`src/rtl/bit_scan_serial.sv`:
```
// Streaming set-bit enumerator: takes a mask, emits each set-bit index lowest first, one per beat.
// Define BIT_SCAN_OVERLAP_EN to accept the next mask on the same edge as the last index handshake.
module bit_scan_serial #(
  parameter int width = 8,
  parameter int speed = 1   // 0 serial, 1 Brent-Kung, 2 Sklansky prefix-OR
) (
  input  logic                     clk_i,
  input  logic                     rst_i,
  input  logic                     in_valid_i,
  output logic                     in_ready_o,
  input  logic [width-1:0]         in_mask_i,
  output logic                     out_valid_o,
  input  logic                     out_ready_i,
  output logic [$clog2(width)-1:0] out_idx_o,
  output logic                     out_last_o
);
  localparam int IW = $clog2(width);
  localparam int LV = $clog2(width);

  typedef enum logic {IDLE, SCAN} state_t;

  state_t           state_q, state_d;
  logic [width-1:0] r_q, r_d;
  logic [width-1:0] pfx, low, rest;
  logic [IW-1:0]    enc;
  logic             scan, in_hs, out_hs;

  function automatic logic [width-1:0] pfx_serial(input logic [width-1:0] r);
    logic [width-1:0] p;
    p = r;
    for (int i = 1; i < width; i++) p[i] = p[i] | p[i-1];
    return p;
  endfunction

  // Each level folds the lower half-block's last prefix into the whole upper half-block.
  function automatic logic [width-1:0] pfx_sklansky(input logic [width-1:0] r);
    logic [width-1:0] p, q;
    p = r;
    for (int l = 0; l < LV; l++) begin
      q = p;
      for (int i = 0; i < width; i++)
        if (((i >> l) & 1) == 1) q[i] = p[i] | p[((i >> l) << l) - 1];
      p = q;
    end
    return p;
  endfunction

  // Up-sweep builds power-of-two block ORs; down-sweep fills in the remaining positions.
  function automatic logic [width-1:0] pfx_bk(input logic [width-1:0] r);
    logic [width-1:0] p;
    p = r;
    for (int l = 0; l < LV; l++)
      for (int i = 0; i < width; i++)
        if ((i + 1) % (2 << l) == 0) p[i] = p[i] | p[i - (1 << l)];
    for (int l = LV - 2; l >= 0; l--)
      for (int i = 0; i < width; i++)
        if (((i + 1) % (2 << l) == (1 << l)) && (i >= (2 << l))) p[i] = p[i] | p[i - (1 << l)];
    return p;
  endfunction

  if (speed == 0) begin : g_serial
    assign pfx = pfx_serial(r_q);
  end else if (speed == 2) begin : g_sklansky
    assign pfx = pfx_sklansky(r_q);
  end else begin : g_bk
    assign pfx = pfx_bk(r_q);
  end

  assign low  = r_q & ~(pfx << 1);
  assign rest = r_q & ~low;

  always_comb begin
    enc = '0;
    for (int i = 0; i < width; i++)
      if (low[i]) enc = enc | IW'(i);
  end

  always_ff @(posedge clk_i) begin
    if (rst_i) begin
      state_q <= IDLE;
      r_q     <= '0;
    end else begin
      state_q <= state_d;
      r_q     <= r_d;
    end
  end

  always_comb begin
    scan        = (state_q == SCAN);
    out_valid_o = scan;
    out_idx_o   = scan ? enc : '0;
    out_last_o  = scan && (rest == '0);
`ifdef BIT_SCAN_OVERLAP_EN
    in_ready_o  = !rst_i && (!scan || (out_ready_i && out_last_o));
`else
    in_ready_o  = !rst_i && !scan;
`endif
    in_hs   = in_valid_i && in_ready_o;
    out_hs  = scan && out_ready_i;
    state_d = state_q;
    r_d     = r_q;
    case (state_q)
      IDLE: begin
        // zero masks are consumed here and never reach SCAN
        if (in_hs && (in_mask_i != '0)) begin
          r_d     = in_mask_i;
          state_d = SCAN;
        end
      end
      SCAN: begin
        if (out_hs) begin
          r_d = rest;
          if (rest == '0) begin
            state_d = IDLE;
            r_d     = '0;
`ifdef BIT_SCAN_OVERLAP_EN
            if (in_hs && (in_mask_i != '0)) begin
              r_d     = in_mask_i;
              state_d = SCAN;
            end
`endif
          end
        end
      end
      default: begin
        state_d = IDLE;
        r_d     = '0;
      end
    endcase
  end
endmodule

```
`config.mk`:
```
export PLATFORM = asap7
export DESIGN_NAME = bit_scan_serial
export DESIGN_NICKNAME = d
export VERILOG_FILES = /design/src/rtl/bit_scan_serial.sv
export SDC_FILE = /design/constraint.sdc
export NUM_CORES = 1
export LEC_CHECK = 0
export ABC_AREA = 1
export BUFFER_PORTS_ARGS = -buffer_cell BUFx2_ASAP7_75t_R
export CORE_ASPECT_RATIO = 0.7
export CORE_MARGIN = 1
export CORE_UTILIZATION = 45
export CORNER = TC
export DETAILED_ROUTE_END_ITERATION = 8
export PLACE_DENSITY_LB_ADDON = 0.2
export SYNTH_ARGS = -nofsm -noshare
export SYNTH_HDL_FRONTEND = slang
export SYNTH_SLANG_ARGS = --single-unit
```
`constraint.sdc`:
```
# times in ps, capacitances in fF
create_clock -name clk_i -period 240 [get_ports clk_i]
set_input_delay 24 -clock clk_i [delete_from_list [all_inputs] [get_ports clk_i]]
set_output_delay 24 -clock clk_i [all_outputs]
set_load 0.5 [all_outputs]
```
==> impl_metrics.json <==
{
  "first_iter_violations": 6,
  "min_period_over_period_pct": 111,
  "m2_length_um": 94,
  "violations": "setup timing",
  "place_area_sq_um": 13.8,
  "fmax_mhz": 3740,
  "cts_max_level": 1,
  "overflow": 0,
  "synth.distinct_cells": 26,
  "grt_max_degree": 11,
  "core_area_sq_um": 24.1,
  "clk_pin_slew_worst_paths_ps": 18,
  "cp_top_family": "simple AND/OR/NAND/NOR gates",
  "vias": 952,
  "min_path_cells": 2,
  "yosys_warnings": 1,
  "drv_cap": 0,
  "r2r-end": "r_q[6]",
  "crit_buf_inv": 2,
  "fin_crit_ps": 267,
  "rsz0062_at_grt": "true",
  "yosys.area_share.simple_pct": 34.2,
  "nets": 146,
  "die_h_um": 6.20,
  "path_class": "flip-flop to primary output",
  "routedWlPerCell_um": 1.38,
  "seq_area_frac_synth_pct": 23.1,
  "clock-sinks": 9,
  "cts_tree": "done",
  "ys_ff_latch": 9,
  "worstPathRequired_ps": 216,
  "drive_gt1_share_pct": 38.3,
  "place_congestion": 0.481,
  "reg2reg_from": "r_q[1]",
  "hp-class": "input pin to flip-flop",
  "synth_compound_area_share_pct": 29.6,
  "vias_per_cell": 5.84,
  "peakVddDrop_uv": 2640,
  "power_density_nw_per_um2": 12500,
  "grt_pass1_wl_um": 386,
  "finalHoldViolations": 0,
  "fin_hold_ws_ps": 8.65,
  "synth_xor_area_share_pct": 0,
  "first_pass_iters": 2,
  "tightestPinTransition_ps": 66.7,
  "crit_chain": "NAND2x1 > BUFx3 > OA21x2 > NOR2x1 > NAND2x1 > NOR3x1 > BUFx2",
  "first_global_vias": 925,
  "grt_usage_pct": 6.39,
  "design_area_sq_um": 14.8,
  "hp-start": "in_mask_i[0]",
  "skew_ps": 1.87,
  "cts_hold_buf": 0,
  "wl_m3_um": 103,
  "ios": 18,
  "rows": 15,
  "maxSlewHeadroom_pct": 79.1,
  "power.leakage_uw": 0.0121,
  "cp_slowest_cell": "DFFHQNx1",
  "root_buffer": "BUFx2",
  "chipWidth_um": 8,
  "synth_adder_area_share_pct": 1.16,
  "syn-num-nets": 110,
  "hpwl_um": 182,
  "clkLatencyLatePin_ps": 39,
  "io_buffers": 17,
  "setup_viol": 2,
  "critPathMostFrequentCell": "NAND2x1",
  "finalMaxSlewViolations": 0,
  "diodes": 0,
  "synth_comb_area_leader": "simple AND/OR/NAND/NOR gates",
  "outcome": "complete, but fails checks",
  "path_max_fanout": 3,
  "netlist_area_sq_um": 11.3,
  "worst_slack_ps": -27.4,
  "cts_buffers": 3,
  "netlist_instances": 98,
  "hold_end": "r_q[0]",
  "start_kind": "flip-flop",
  "crit_path_end_kind": "primary output",
  "area_delta_synth_final_pct": 30.1,
  "drc_errors": 0,
  "die-area_sq_um": 49.6,
  "initial_core_util_pct": 47.2,
  "pre_cts_ws_ps": 5.18,
  "max_stage_delay_ps": 57,
  "worstRegToRegCells": 9,
  "syn_area_per_cell_sq_um": 0.116,
  "r2r_slack_ps": 10,
  "postRouteAntennaNets": 0,
  "route.m4.wl_um": 16,
  "clock_path_buffers": 2,
  "cp.arrival_ps": 243,
  "wirelength_um": 225
}
-- routing by layer --
layer  track usage, %  vias to the layer above  part of all wire, %
M1                  -                      390                    -
M2               13.9                      503                   42
M3               12.1                       46                   46
M4               3.27                       13                  7.1
M5               1.91                        0                  4.9
M6                  0                        0                    0
M7                  0                        -                    0
-- cells in the final DEF (no fill, tap or decap) --
| cell type | instances |
|---|---|
| AND2x2 | 1 |
| AND3x1 | 4 |
| AND3x4 | 1 |
| AND4x1 | 1 |
| AO21x1 | 6 |
| AO22x2 | 1 |
| AO32x1 | 1 |
| AOI211x1 | 3 |
| AOI21x1 | 8 |
| BUFx2 | 20 |
| BUFx3 | 18 |
| DFFHQNx1 | 9 |
| INVx1 | 14 |
| INVx2 | 1 |
| INVx4 | 1 |
| INVx5 | 1 |
| MAJx2 | 1 |
| NAND2x1 | 15 |
| NAND2x2 | 2 |
| NAND3x1 | 1 |
| NOR2x1 | 11 |
| NOR3x1 | 2 |
| OA21x2 | 4 |
| OAI21x1 | 6 |
| OR3x1 | 1 |
-- flip-flops by register name (all words and copies together), names as in the netlist --
register,count
r_q,8
out_valid_o,1
-- synthesized netlist by cell type --
cell type	instances	share of area, %
NAND2x1	15	12
INVx1	14	5.4
NOR2x1	11	8.5
DFFHQNx1	9	23
AOI21x1	8	8.2
AO21x1	6	4.6
OAI21x1	6	6.2
AND3x1	4	3.1
OA21x2	4	3.6
AOI211x1	3	4.6
NAND2x2	2	2.6
NOR3x1	2	2.8
AND2x2	1	0.77
AND3x4	1	1.8
AND4x1	1	0.90
AO22x2	1	1.3
AO32x1	1	1.0
BUFx12f	1	2.3
BUFx3	1	0.77
BUFx6f	1	1.3
INVx2	1	0.51
INVx4	1	0.77
INVx5	1	0.90
MAJx2	1	1.2
NAND3x1	1	1.4
OR3x1	1	0.77
-- layout make-up --
class / count / area, sq um
sequential: 9 / 2.62
fill: 154 / 9.30
multi-input combinational: 69 / 7.36
tap: 30 / 0.875
inverter: 17 / 0.860
timing repair buffer: 34 / 2.74
clock buffer: 4 / 0.292
-- power by group --
part / total [uW] / switching, uW / internal (uW)
registers: 56.2 / 3.95 / 52.3
clock network: 32.5 / 15.7 / 16.8
logic: 95.5 / 50.6 / 44.9
total: 184 / 70.3 / 114
-- worst max-delay path by stage --
stage	start	to	slack [ps]	cells past startpoint
after global placement	r_q[1]	out_last_o	11	7
after floorplan	r_q[2]	out_valid_o	11	7
final	r_q[1]	out_last_o	-27	7
after global routing	r_q[1]	out_last_o	-36	7
after detailed placement	r_q[1]	out_last_o	5	7
after CTS	r_q[0]	out_last_o	-30	7
-- repair_timing --
item                                    in CTS  in global routing
cloned                                       0                  0
setup buffers                                5                  2
pin swaps                                    6                  5
endpoints found under the setup margin       4                  3
gates resized for setup                      1                  0
-- stage by stage --
stage / total power (uW) / util [%] / std cells / setup TNS [ps]
CTS: 180 / 60.6 / 161 / -52.5
floorplan: 122 / - / 98 / 0
global placement: 141 / 57.5 / 152 / 0
finish: 184 / 61.3 / 163 / -48.9
global route: 191 / 61.3 / 163 / -65.6
detailed placement: 142 / 57.5 / 152 / 0
-- cells by family after synthesis --
| kind of cell | Yosys count |
|---|---|
| AND/OR/NAND/NOR | 39 |
| AO/OA/AOI/OAI | 29 |
| buffers and inverters | 20 |
| flip-flops | 9 |
| adder cells (fa/ha/maj) | 1 |
Power figures use the tool's default switching activity.
